[config.mk]
export PLATFORM = ihp-sg13g2
export DESIGN_NAME = mem_access_unit
export DESIGN_NICKNAME = d
export VERILOG_FILES = /design/src/rtl/mem_access_unit.sv
export SDC_FILE = /design/constraint.sdc
export NUM_CORES = 1
export LEC_CHECK = 0
export BUFFER_PORTS_ARGS = -buffer_cell sg13g2_buf_4
export CORE_MARGIN = 20
export CORE_UTILIZATION = 52
export DETAILED_ROUTE_END_ITERATION = 16
export GPL_TIMING_DRIVEN = 0
export PLACE_DENSITY = 0.84
export SETUP_SLACK_MARGIN = 0.1
export SYNTH_ARGS = -nofsm -noshare
export SYNTH_HDL_FRONTEND = slang
export SYNTH_SLANG_ARGS = --single-unit
[constraint.sdc]
create_clock -name clk -period 1.3 [get_ports clk]
set_input_delay 0.13 -clock clk [delete_from_list [all_inputs] [get_ports clk]]
set_output_delay 0.13 -clock clk [all_outputs]
set_load 0.005 [all_outputs]
[src/rtl/mem_access_unit.sv]
// mem_access_unit: byte/half/word load-store unit with a ready handshake to
// data memory. It checks alignment, drives lane byte-enables and
// lane-replicated store data, extracts and extends load data, and aborts
// with an error flag when the memory does not answer in time.
module mem_access_unit #(
  parameter int DW      = 32,
  parameter int AW      = 32,
  parameter int TIMEOUT = 255
) (
  input  logic            clk,
  input  logic            reset,
  input  logic            start,
  input  logic            is_load,
  input  logic [1:0]      size,
  input  logic            sign_ext,
  input  logic [AW-1:0]   addr,
  input  logic [DW-1:0]   store_data,
  output logic            busy,
  output logic            done,
  output logic [DW-1:0]   load_data,
  output logic            misalign_err,
  output logic            timeout_err,
  output logic            mem_req,
  output logic            mem_we,
  output logic [AW-1:0]   mem_addr,
  output logic [DW/8-1:0] mem_be,
  output logic [DW-1:0]   mem_wdata,
  input  logic [DW-1:0]   mem_rdata,
  input  logic            mem_ready
);

  localparam int NB = DW / 8;
  localparam int OW = $clog2(NB);
  localparam int CW = $clog2(TIMEOUT + 1);

  typedef enum logic [1:0] {IDLE, REQ, DONE} state_t;

  state_t          state, state_nx;
  logic            ld_q, sext_q;
  logic [1:0]      size_q;
  logic [OW-1:0]   off_q;
  logic [CW-1:0]   cnt;

  logic [OW-1:0]   off;
  logic            ok;
  logic [NB-1:0]   be_c;
  logic [DW-1:0]   wdata_c;
  logic [DW-1:0]   sh;
  logic [DW-1:0]   ext;
  logic            tmo;

  assign off = addr[OW-1:0];
  assign tmo = (cnt == CW'(TIMEOUT - 1));

  // Legality and alignment of the incoming request
  always_comb begin
    ok = 1'b0;
    case (size)
      2'b00:   ok = 1'b1;
      2'b01:   ok = ~addr[0];
      2'b10:   ok = (addr[1:0] == 2'b00);
      default: ok = 1'b0;
    endcase
  end

  // Lane byte-enables and replicated write data for the incoming request
  always_comb begin
    be_c    = '0;
    wdata_c = '0;
    case (size)
      2'b00: begin
        be_c    = NB'(1) << off;
        wdata_c = {NB{store_data[7:0]}};
      end
      2'b01: begin
        be_c    = NB'(3) << off;
        wdata_c = {(NB/2){store_data[15:0]}};
      end
      default: begin
        be_c    = NB'(4'hF) << off;
        wdata_c = {(NB/4){store_data[31:0]}};
      end
    endcase
  end

  // Load extraction: shift the addressed lane down, then extend
  assign sh = mem_rdata >> {off_q, 3'b000};

  always_comb begin
    ext = '0;
    case (size_q)
      2'b00:   ext = sext_q ? DW'($signed(sh[7:0]))  : DW'(sh[7:0]);
      2'b01:   ext = sext_q ? DW'($signed(sh[15:0])) : DW'(sh[15:0]);
      default: ext = sext_q ? DW'($signed(sh[31:0])) : DW'(sh[31:0]);
    endcase
  end

  // State register
  always_ff @(posedge clk or negedge reset) begin
    if (!reset) state <= IDLE;
    else        state <= state_nx;
  end

  // Next-state logic; handshake outputs decode straight from state so an
  // asynchronous reset drops them without waiting for a clock edge
  always_comb begin
    state_nx = state;
    busy     = 1'b0;
    done     = 1'b0;
    mem_req  = 1'b0;
    case (state)
      IDLE: if (start) state_nx = ok ? REQ : DONE;
      REQ: begin
        busy    = 1'b1;
        mem_req = 1'b1;
        if (mem_ready || tmo) state_nx = DONE;
      end
      DONE: begin
        busy     = 1'b1;
        done     = 1'b1;
        state_nx = IDLE;
      end
      default: state_nx = IDLE;
    endcase
  end

  // Request capture, timeout counting, result and error flags
  always_ff @(posedge clk or negedge reset) begin
    if (!reset) begin
      ld_q         <= 1'b0;
      sext_q       <= 1'b0;
      size_q       <= 2'b00;
      off_q        <= '0;
      cnt          <= '0;
      load_data    <= '0;
      misalign_err <= 1'b0;
      timeout_err  <= 1'b0;
      mem_we       <= 1'b0;
      mem_addr     <= '0;
      mem_be       <= '0;
      mem_wdata    <= '0;
    end else begin
      case (state)
        IDLE: if (start) begin
          ld_q         <= is_load;
          sext_q       <= sign_ext;
          size_q       <= size;
          off_q        <= off;
          cnt          <= '0;
          misalign_err <= ~ok;
          timeout_err  <= 1'b0;
          // memory-side outputs only change for requests that will be issued
          if (ok) begin
            mem_we    <= ~is_load;
            mem_addr  <= {addr[AW-1:OW], OW'(0)};
            mem_be    <= be_c;
            mem_wdata <= wdata_c;
          end
        end
        REQ: begin
          if (mem_ready) begin
            if (ld_q) load_data <= ext;
          end else if (tmo) begin
            timeout_err <= 1'b1;
            load_data   <= '0;
          end else begin
            cnt <= cnt + CW'(1);
          end
        end
        default: ;
      endcase
    end
  end

endmodule
==> results of run 1 <==
==> stage by stage <==
| step | util, % | hold slack (ns) |
|---|---|---|
| 6_report | 86.0 | 0.0294 |
| 4_1_cts | 84.6 | 0.0110 |
| 2_1_floorplan | - | 0.227 |
| 3_5_place_dp | 70.9 | 0.286 |
| 5_1_grt | 86.0 | 0.0120 |
| 3_3_place_gp | 68.9 | 0.281 |
==> metal layers <==
metal / GRT usage (%) / vias to the layer above / part of all wire, %
Metal2: 34.3 / 2937 / 52
Metal1: - / 2815 / -
Metal5: 0 / - / 0.13
Metal4: 0.583 / 11 / 6.1
Metal3: 19.2 / 303 / 42
==> power by group through the flow <==
stage	Combinational, mW	Clock [mW]	Sequential (mW)
after floorplan	1.81	0	7.19
after CTS	4.50	5.13	7.34
after global placement	3.97	0	7.30
final	4.74	5.15	7.39
after detailed placement	4.21	0	7.33
after global routing	5.01	5.36	7.49
==> path summary, 6_finish.rpt <==
path	from	end	slack (ns)
hold / removal	addr[1]	mem_be[0]$_DFFE_PN0P_	0.03
setup reg to reg	state[1]$_DFFE_PN0P_	load_data[9]$_DFFE_PN0P_	0.07
min in group asynchronous	reset	size_q[0]$_DFFE_PN0P_	0.13
max in group asynchronous	reset	mem_addr[17]$_DFFE_PN0P_	0.57
setup / recovery	state[1]$_DFFE_PN0P_	load_data[9]$_DFFE_PN0P_	0.07
hold reg to reg	cnt[6]$_DFFE_PN0P_	cnt[6]$_DFFE_PN0P_	0.30
==> state kept, by name, indices dropped and copies added (netlist names) <==
signal	count
mem_wdata	32
load_data	32
mem_be	4
sext_q	1
misalign_err	1
ld_q	1
cnt	8
size_q	2
timeout_err	1
mem_addr	30
state	2
mem_we	1
off_q	2
==> worst max-delay path: stages (launching register included) <==
cell and delay [ns]:
dfrbpq_2 0.19, nand2b_2 0.12, inv_4 0.05, buf_1 0.07
buf_1 0.06, buf_1 0.06, buf_1 0.06, buf_1 0.07
buf_2 0.09, buf_8 0.08, a221oi_1 0.13, a21o_1 0.11
==> repair_timing <==
action	in CTS	in global routing
hold buffers	51	0
cloned	0	0
endpoints found under the setup margin	61	76
endpoints found under the hold margin	50	0
resized for setup	52	30
pin swaps	9	20
setup buffers	16	12
==> logic make-up (layout without fill, tap and decap cells) <==
| kind of cell | count (synthesis) | in the layout | synth area share (%) |
|---|---|---|---|
| flops | 117 | 117 | 52.4 |
| compound gates | 117 | 117 | 11.7 |
| buf+inv | 62 | 462 | 5.64 |
| xor+xnor | 1 | 1 | 0.133 |
| simple gates | 125 | 125 | 10.4 |
| mux | 118 | 118 | 19.7 |
| other cells | 1 | 2 | 0.0663 |
==> area by class of cell <==
| type | instances | area (um^2) | area share (%) |
|---|---|---|---|
| Buffer | 44 | 599 | 3.45 |
| Clock buffer | 49 | 1500 | 8.66 |
| Clock inverter | 11 | 59.9 | 0.345 |
| Inverter | 18 | 103 | 0.595 |
| Multi-Input combinational cell | 361 | 4600 | 26.5 |
| Sequential cell | 117 | 5740 | 33.0 |
| Tie cell | 2 | 14.5 | 0.0836 |
| Timing Repair Buffer | 340 | 4750 | 27.4 |
==> cells in the final DEF, fill, tap and decap left out, types with 3 or more instances in the layout <==
master	netlist	layout
a221oi_1	8	8
dfrbpq_1	117	113
buf_16	1	20
a21oi_1	18	17
nor2b_1	9	9
or3_1	6	6
nand3_1	20	20
buf_2	13	22
nand2_1	33	32
a21oi_2	2	3
nor2_1	15	15
inv_1	17	28
nor3_1	3	3
buf_8	3	50
nand2b_1	12	12
o21ai_1	44	44
dfrbpq_2	0	4
buf_1	15	65
buf_4	12	225
and2_1	11	11
a21o_1	43	43
dlygate4sd3_1	0	51
mux2_1	117	117
==> summary.md, run 1 <==
| Metric | Value |
|---|---|
| Clock insertion delay at the later pin of the skew report | 0.37 ns |
| Worst slew pin tran | 0.277 ns |
| Setup_tns | 0 ns |
| Layout net count | 1037 |
| All-Layer GR Usage | 13.1% |
| Initial antenna violation count | 0 |
| Slew HR | 89.0% |
| Routed WL per cell | 36.6 um |
| Sequential area share after synthesis | 52.4% |
| Post-synth top area cell | dfrbpq_1 |
| DR WL Metal4 | 2120 um |
| Vias after detailed routing | 6066 |
| CP Max Fanout | 4 |
| Cells after Synth | 541 |
| Clk buf depth | 3 |
| DP Worst Slack | -0.404 ns |
| Final setup margin | 0.0736 ns |
| Hold Violations, Final | 0 |
| Min-delay worst type | input port to register |
| Worst Setup Path Type | register to register |
| Post-Layout Cell Count | 942 |
| Buffers on Ports | 204 |
| Setup crit start kind | register |
| Placed Instances | 803 |
| Final Cycle Share | 94.3% |
| H-tree levels | 5 |
| Area Overhead vs Synth | 58.7% |
| Synth Register Bits | 117 |
| Mean Syn Cell Area | 20.2 um^2 |
| WP data required | 1.54 ns |
| Failing checks | max-fanout violations |
| CP arrival | 1.46 ns |
| CTS tree | done |
| Seq pwr share | 42.8% |
| Int Power | 13.4 mW |
| Vias in the first global route | 6154 |
| Max-fanout violation count | 1 |
| Metal2 wire length | 17900 um |
| Clock skew | 0.0115 ns |
| Syn Std Cell Area | 0.0109 mm^2 |
| Die Ht | 185 um |
| Post-DRT Antenna Nets | 0 |
| Top post-synthesis cells by area | dfrbpq_1, mux2_1, a21o_1 |
| TritonCTS buffer count | 49 |
| Final setup vio count | 0 |
| Via density | 6.44 |
| Leakage power total | 406 nW |
| Tap Count | 0 |
| Maxcap violations | 0 |
| Status | finished, violations left |
| Net load switching power | 3.88 mW |
| Row count | 37 |
| Top-area cell type share of the netlist area | 52.4% |
| Synth cell count leaders | dfrbpq_1, mux2_1, o21ai_1 |
| 1st-iter DRT viols | 466 |
| Fmax | 815 MHz |
| Sw frac | 22.5% |
| Drt drc | 0 |
| Clock sinks | 117 |
| Root buf cell | buf_8 |
| Worst setup EP type | register |
| GRT overflow | 0 |
| Initial Util | 54.2% |
| Cell area after placement | 0.0143 mm^2 |
| Max-slew violations | 0 |
| Drt pass-1 iters | 5 |
| First-pass GRT wire length | 49300 um |
| Logic pwr share | 27.4% |
| Clock slew at reported path FFs | 0.02 ns |
| Library cells used by synthesis | 37 |
| Tmin final | 1.23 ns |
| Layout cell share with drive strength beyond 1 | 35.2% |
| Peak VDD IR | 0.0178 V |
| Placed wire-length estimate | 23100 um |
| Filler cells | 546 |
| Pwr dens | 994 mW/mm^2 |
| Post-route cell area | 0.0174 mm^2 |
| Antenna Cells | 0 |
| # IOs | 210 |
| Wire length on Metal3 | 14400 um |
| Register-to-Register Path Depth | 11 |
| Total Wirelength | 34500 um |
| Yosys warnings | 1 |
| DIE WIDTH | 185 um |
| Clock network fraction of total power | 29.8% |
| Total die area | 0.0343 mm^2 |
| Core Region | 0.0202 mm^2 |
| Main synth FF type | dfrbpq_1 |
| Largest net degree at the start of global routing | 17 |
| GP Congestion | 0.600 |
| RSZ-0062 raised after global routing | true |
| Tot Pwr | 17.3 mW |
| Worst Hold Depth | 3 |
No activity file was read; power rests on OpenSTA's default activity.
==> inputs of run 2 (changes only) <==
Settings changed: ABC_AREA set to 1, SKIP_LAST_GASP set to 1.
==> summary.md, run 2 <==
| Metric | Value |
|---|---|
| Clock sinks | 117 (unchanged) |
| Worst setup EP type | register |
| Final Cycle Share | 94.3% (about the same) |
| Worst Hold Depth | 3 (unchanged) |
| Placed wire-length estimate | 22800 um (-1.5%) |
| Metal2 usage | 35.4% (+1.1 points) |
| H-tree levels | 5 (unchanged) |
| Failing checks | max-fanout violations |
| Area Overhead vs Synth | 61.4% |
| Leakage power total | 394 nW (-3.0%) |
| GP Congestion | 0.619 (+3.1%) |
| Synth cell count leaders | nand2_1, dfrbpq_1, o21ai_1 |
| Hold_sp | store_data[14] |
| Register-to-Register Path Depth | 11 (unchanged) |
| Main synth FF type | dfrbpq_1 |
| Core Region | 0.0201 mm^2 (-0.66%) |
| Mean Syn Cell Area | 16.7 um^2 (-17%) |
| CTS tree | done |
| GRT overflow | 0 (unchanged) |
| Clk buf depth | 3 (unchanged) |
| Max incr delay on CP | 0.19 ns (about the same) |
| Worst Hold Path EP | mem_wdata[14]$_DFFE_PN0P_ |
| Synth Register Bits | 117 (unchanged) |
| Setup crit start kind | register |
| Pwr dens | 1020 mW/mm^2 (+2.6%) |
| GR Layer Usage Metal3 | 18.7% (-0.43 points) |
| Largest registers | load_data (32), mem_wdata (32), mem_addr (30) |
| Yosys warnings | 1 (unchanged) |
| Routed WL per cell | 34.5 um (-5.8%) |
| Cells after Synth | 646 (+19%) |
| Total Wirelength | 35600 um (+3.2%) |
| CP arrival | 1.47 ns (about the same) |
| Busiest layer in global routing | Metal2 |
| Commonest non-fill, non-tap cell in the layout | buf_4 |
| Worst Setup Path Type | register to register |
| Metal4 Use GR | 0.348% (-0.23 points) |
| CP Max Fanout | 8 (+4) |
| Max-fanout violation count | 1 (unchanged) |
| Peak VDD IR | 0.0239 V (+34%) |
| Tmin final | 1.23 ns (-0.000147 ns) |
| Max-slew violations | 0 (unchanged) |
| Via density | 6.27 (-2.6%) |
| Clock slew at reported path FFs | 0.02 ns (about the same) |
| Die Ht | 184 um (-0.53%) |
| Post-synth top area cell | dfrbpq_1 |
| Post-route cell area | 0.0174 mm^2 (+0.36%) |
| 1st-iter DRT viols | 682 (+46%) |
| Vias after detailed routing | 6470 (+6.7%) |
| WP data required | 1.54 ns (about the same) |
| Drt pass-1 iters | 5 (unchanged) |
| Slew HR | 85.4% (-3.6 points) |
| Library cells used by synthesis | 28 (-24%) |
| Clock skew | 0.00982 ns (-0.00169 ns) |
| Clock insertion delay at the later pin of the skew report | 0.37 ns (about the same) |
| Drt drc | 0 (unchanged) |
| Initial Util | 53.8% (-0.37 points) |
| Root buf cell | buf_8 |
| All-Layer GR Usage | 13.1% (+0.044 points) |
| Critical R2R Capture | load_data[14]$_DFFE_PN0P_ |
| First-pass GRT wire length | 49200 um (-0.25%) |
| Reg2reg setup slack | 0.07 ns (about the same) |
| Final setup vio count | 0 (unchanged) |
| Antenna Cells | 0 (unchanged) |
| Fin Hold WS | 0.0124 ns (-0.0170 ns) |
| Final setup margin | 0.0737 ns (+0.000147 ns) |
| Total die area | 0.0339 mm^2 (-1.1%) |
| Syn Std Cell Area | 0.0108 mm^2 (-1.3%) |
| Worst slew pin tran | 0.367 ns (+0.0901 ns) |
| Layout net count | 1127 (+8.7%) |
| Hold Violations, Final | 0 (unchanged) |
| TritonCTS buffer count | 49 (unchanged) |
| Tot Pwr | 17.8 mW (+2.9%) |
| Sequential area share after synthesis | 53.1% (+0.71 points) |
| Vias in the first global route | 6206 (+0.84%) |
| Count leader, synth | nand2_1 |
| # IOs | 210 (unchanged) |
| Critical-path cell list | inv_4, nor2_2, buf_8, buf_16, o21ai_1, nor2_2, buf_2, buf_8, inv_8, a21oi_2, nand2b_1 |
| Initial antenna violation count | 0 (unchanged) |
| Maxcap violations | 0 (unchanged) |
| Row count | 37 (unchanged) |
| Crit-path slowest cell | dfrbpq_2 |
| Buffers on Ports | 206 (+0.98%) |
| RSZ-0062 raised after global routing | true |
| Tap Count | 0 (unchanged) |
| Most frequent cells in the layout | buf_4, nand2_1, dfrbpq_1, buf_8, o21ai_1 |
| Fmax | 815 MHz (about the same) |
| Cell area after placement | 0.0142 mm^2 (-1.1%) |
| DIE WIDTH | 184 um (-0.53%) |
| R2r startpoint | state[0]$_DFFE_PN0P_ |
| Min-delay worst type | input port to register |
| Largest net degree at the start of global routing | 17 (unchanged) |
| Post-DRT Antenna Nets | 0 (unchanged) |
| Layout cell share with drive strength beyond 1 | 36.2% (+1.0 points) |
| Top-area cell type share of the netlist area | 53.1% (+0.71 points) |
| Top post-synthesis cells by area | dfrbpq_1, nand2_1, mux2_1 |
| DP Worst Slack | -0.319 ns (+0.0854 ns) |
| Status | finished, violations left |
## run 2: cell types whose count changed in the layout (fill, tap and decap cells not counted), moves of 21 or more
| cell | change |
|---|---|
| a21o_1 | -43 |
| a21oi_1 | +21 |
| inv_1 | +25 |
| mux2_1 | -69 |
| nand2_1 | +114 |
| nand2_2 | +27 |
| o21ai_1 | +22 |
## run 2: final cells by class
cell class	count	area (um^2)
plain buffers	38	717
clock buffers	49	1500
clock inverters	11	59.9
fillers	553	2640
inverters	52	327
multi-input cells	438	4250
flip-flops and latches	117	5740
tie cells	2	14.5
repair buffers	325	4830
## run 2: critical path: cells and delay by family, from the launching register on
family                 cells  cell delay [ns]
DFF                        1             0.19
AOI/OAI and AO/OA          2             0.16
buffers and inverters      6             0.43
and+or+nand+nor            3             0.31
## run 2: repair_timing
item	4_1_cts	5_1_grt
endpoints found under the setup margin	95	99
resized for setup	52	71
hold buffers	44	0
cloned	0	0
pin swaps	4	18
hold endpoints to repair	45	0
setup buffers	7	17
## run 2: worst max-delay path by stage
stage	from	endpoint	slack, ns
finish	state[0]$_DFFE_PN0P_	load_data[14]$_DFFE_PN0P_	0.07
global route	off_q[0]$_DFFE_PN0P_	load_data[23]$_DFFE_PN0P_	-0.02
CTS	state[0]$_DFFE_PN0P_	load_data[10]$_DFFE_PN0P_	0.09
detailed placement	off_q[0]$_DFFE_PN0P_	load_data[6]$_DFFE_PN0P_	-0.32
global placement	state[0]$_DFFE_PN0P_	load_data[7]$_DFFE_PN0P_	0.16
floorplan	state[0]$_DFFE_PN0P_	load_data[7]$_DFFE_PN0P_	0.32
## run 2: stage by stage
stage / std cells / utilization (%) / setup TNS, ns
after floorplan: 647 / - / 0
after global placement: 853 / 68.7 / 0
after detailed placement: 904 / 70.6 / -18.81
after CTS: 1015 / 83.3 / 0
after global routing: 1032 / 86.9 / -0.0243
final: 1032 / 86.9 / 0
## run 2: power by group
group / internal, mW / switching (mW)
clock: 3.67 / 1.56
combinational: 2.95 / 2.17
sequential: 6.81 / 0.633
total: 13.4 / 4.36
## run 2: per-layer routing
metal | vias to the layer above | wire length, um
Metal1 | 2966 | -
Metal2 | 3035 | 18100
Metal5 | - | 63
Metal4 | 13 | 3120
Metal3 | 456 | 14300
## run 2: logic make-up after synthesis
family | share of synthesized area, %
buffers and inverters | 8.65
muxes | 8.06
other | 0.0672
DFF | 53.1
and+or+nand+nor | 20.0
AOI/OAI and AO/OA | 10.2
==> inputs of run 3 (changes only) <==
Settings changed: HOLD_SLACK_MARGIN set to 0.03.
==> summary.md, run 3 (synthesized netlist as in run 2, its figures left out) <==
| Metric | Value |
|---|---|
| Status | finished, violations left |
| Failing checks | max-fanout violations |
| Fmax | 826 MHz (+1.3%) |
| Final Cycle Share | 93.2% (-1.2 points) |
| Routed WL per cell | 35.8 um (+3.7%) |
| Hold Violations, Final | 0 (unchanged) |
| Placed wire-length estimate | 22800 um (unchanged) |
| GP Congestion | 0.619 (unchanged) |
| Antenna Cells | 0 (unchanged) |
| Clock skew | 0.0100 ns (+0.000212 ns) |
| Tmin final | 1.21 ns (-0.0153 ns) |
| DP Worst Slack | -0.319 ns (unchanged) |
| Initial Util | 53.8% (unchanged) |
| CP Max Fanout | 8 (unchanged) |
| WP data required | 1.55 ns (about the same) |
| Drt drc | 0 (unchanged) |
| Most frequent cells in the layout | buf_4, nand2_1, dfrbpq_1, buf_8, o21ai_1 |
| # IOs | 210 (unchanged) |
| RSZ-0062 raised after global routing | true |
| First-pass GRT wire length | 51200 um (+4.1%) |
| Worst Setup Path Type | register to register |
| Row count | 37 (unchanged) |
| Vias after detailed routing | 6747 (+4.3%) |
| Total die area | 0.0339 mm^2 (unchanged) |
| Pwr dens | 1010 mW/mm^2 (-0.58%) |
| Max-slew violations | 0 (unchanged) |
| Worst setup EP type | register |
| Worst Hold Depth | 5 (+2) |
| Layout cell share with drive strength beyond 1 | 34.7% (-1.5 points) |
| Vias in the first global route | 6399 (+3.1%) |
| Crit-path slowest cell | dfrbpq_2 |
| Clk buf depth | 3 (unchanged) |
| Max-fanout violation count | 1 (unchanged) |
| Leakage power total | 390 nW (-0.96%) |
| Post-DRT Antenna Nets | 0 (unchanged) |
| Register-to-Register Path Depth | 11 (unchanged) |
| Area Overhead vs Synth | 63.4% |
| Root buf cell | buf_8 |
| Buf/Inv on CP | 6 (unchanged) |
| CTS tree | done |
| Largest registers | load_data (32), mem_wdata (32), mem_addr (30) |
| Final setup margin | 0.0890 ns (+0.0153 ns) |
| Largest net degree at the start of global routing | 17 (unchanged) |
| 1st-iter DRT viols | 637 (-6.6%) |
| Clock slew at reported path FFs | 0.02 ns (about the same) |
| Core Region | 0.0201 mm^2 (unchanged) |
| Clock insertion delay at the later pin of the skew report | 0.37 ns (about the same) |
| Total Wirelength | 37400 um (+5.1%) |
| Tap Count | 0 (unchanged) |
| Peak VDD IR | 0.0305 V (+28%) |
| DIE WIDTH | 184 um (unchanged) |
| Min-delay worst type | input port to register |
| Worst slew pin tran | 0.405 ns (+0.0379 ns) |
| Maxcap violations | 0 (unchanged) |
| All-Layer GR Usage | 13.7% (+0.61 points) |
| Clock sinks | 117 (unchanged) |
| Slew HR | 83.9% (-1.5 points) |
| Buffers on Ports | 206 (unchanged) |
| Final setup vio count | 0 (unchanged) |
| Drt pass-1 iters | 5 (unchanged) |
| Commonest non-fill, non-tap cell in the layout | buf_4 |
| Critical-path cell list | inv_4, nor2_2, buf_8, buf_16, o21ai_1, nor2_2, buf_2, buf_8, inv_8, a21oi_1, nand2b_1 |
| DR WL Metal4 | 4000 um (+28%) |
| Metal2 wire length | 18800 um (+3.9%) |
| Setup crit start kind | register |
| Max incr delay on CP | 0.19 ns (about the same) |
| Initial antenna violation count | 0 (unchanged) |
| Top Family by Delay on Critical Path | buffers and inverters |
| Die Ht | 184 um (unchanged) |
| Wire length on Metal3 | 14400 um (+0.59%) |
| Fin Hold WS | 0.0471 ns (+0.0347 ns) |
| TritonCTS buffer count | 49 (unchanged) |
| H-tree levels | 5 (unchanged) |
| Via density | 6.45 (+2.9%) |
| GRT overflow | 0 (unchanged) |
| Stages on worst setup path | 11 (unchanged) |
| CP arrival | 1.46 ns (about the same) |
| Layout net count | 1141 (+1.2%) |
[run 3: cell count changes in the layout (fill, tap and decap cells not counted)]
cell,change
dlygate4sd3_1,+16
a21oi_2,-1
inv_4,+1
a21oi_1,+1
nand2_1,+7
buf_8,+2
nand2_2,-7
buf_16,-1
buf_2,-3
inv_2,-2
inv_1,+1
[run 3: where the power goes]
group	internal [mW]	switching [mW]
clock	3.67	1.59
sequential	6.81	0.664
combinational	2.97	2.20
[run 3: cell type report]
class                   count  area [um^2]
plain buffers              38          740
inverters                  52          328
clock buffers              49         1500
multi-input cells         438         4210
clock inverters            11         59.9
fillers                   520         2430
repair buffers            339         5040
flip-flops and latches    117         5740
tie cells                   2         14.5
[run 3: path summary, 6_finish.rpt]
check	start	end	slack, ns
min reg2reg	load_data[3]$_DFFE_PN0P_	load_data[3]$_DFFE_PN0P_	0.29
min in group asynchronous	reset	off_q[0]$_DFFE_PN0P_	0.29
max reg2reg	state[0]$_DFFE_PN0P_	load_data[10]$_DFFE_PN0P_	0.09
max in group asynchronous	reset	mem_wdata[18]$_DFFE_PN0P_	0.24
min	mem_rdata[0]	load_data[0]$_DFFE_PN0P_	0.05
max	state[0]$_DFFE_PN0P_	load_data[10]$_DFFE_PN0P_	0.09
[run 3: worst reg2reg max path: cells and delay by family, from the launching register on]
| kind | cells | stage delay (ns) |
|---|---|---|
| buffers and inverters | 6 | 0.41 |
| DFF | 1 | 0.19 |
| and+or+nand+nor | 3 | 0.30 |
| AOI/OAI and AO/OA | 2 | 0.18 |
[run 3: repair_timing]
| action | 4_1_cts | 5_1_grt |
|---|---|---|
| gates cloned | 0 | 0 |
| hold buffers | 60 | 0 |
| hold endpoints to repair | 62 | 0 |
| setup endpoints to repair | 95 | 100 |
| setup buffers | 7 | 15 |
| pin swaps | 4 | 18 |
| gates resized for setup | 52 | 64 |
[run 3: stage by stage]
step	std cells	power, mW	TNS, ns	cell area, um^2	util, %
after floorplan	647	9.00	0	10800	-
after global placement	853	11.3	0	13800	68.7
after detailed placement	904	11.6	-18.81	14200	70.6
after CTS	1031	17.1	0	17000	84.6
after global routing	1046	18.5	0	17600	87.9
final	1046	17.9	0	17600	87.9
[run 3: routing by layer]
metal	global-route usage (%)	share of wire (%)
Metal2	36.4	50
Metal3	19.0	38
Metal4	1.54	11
Metal5	0.166	0.57
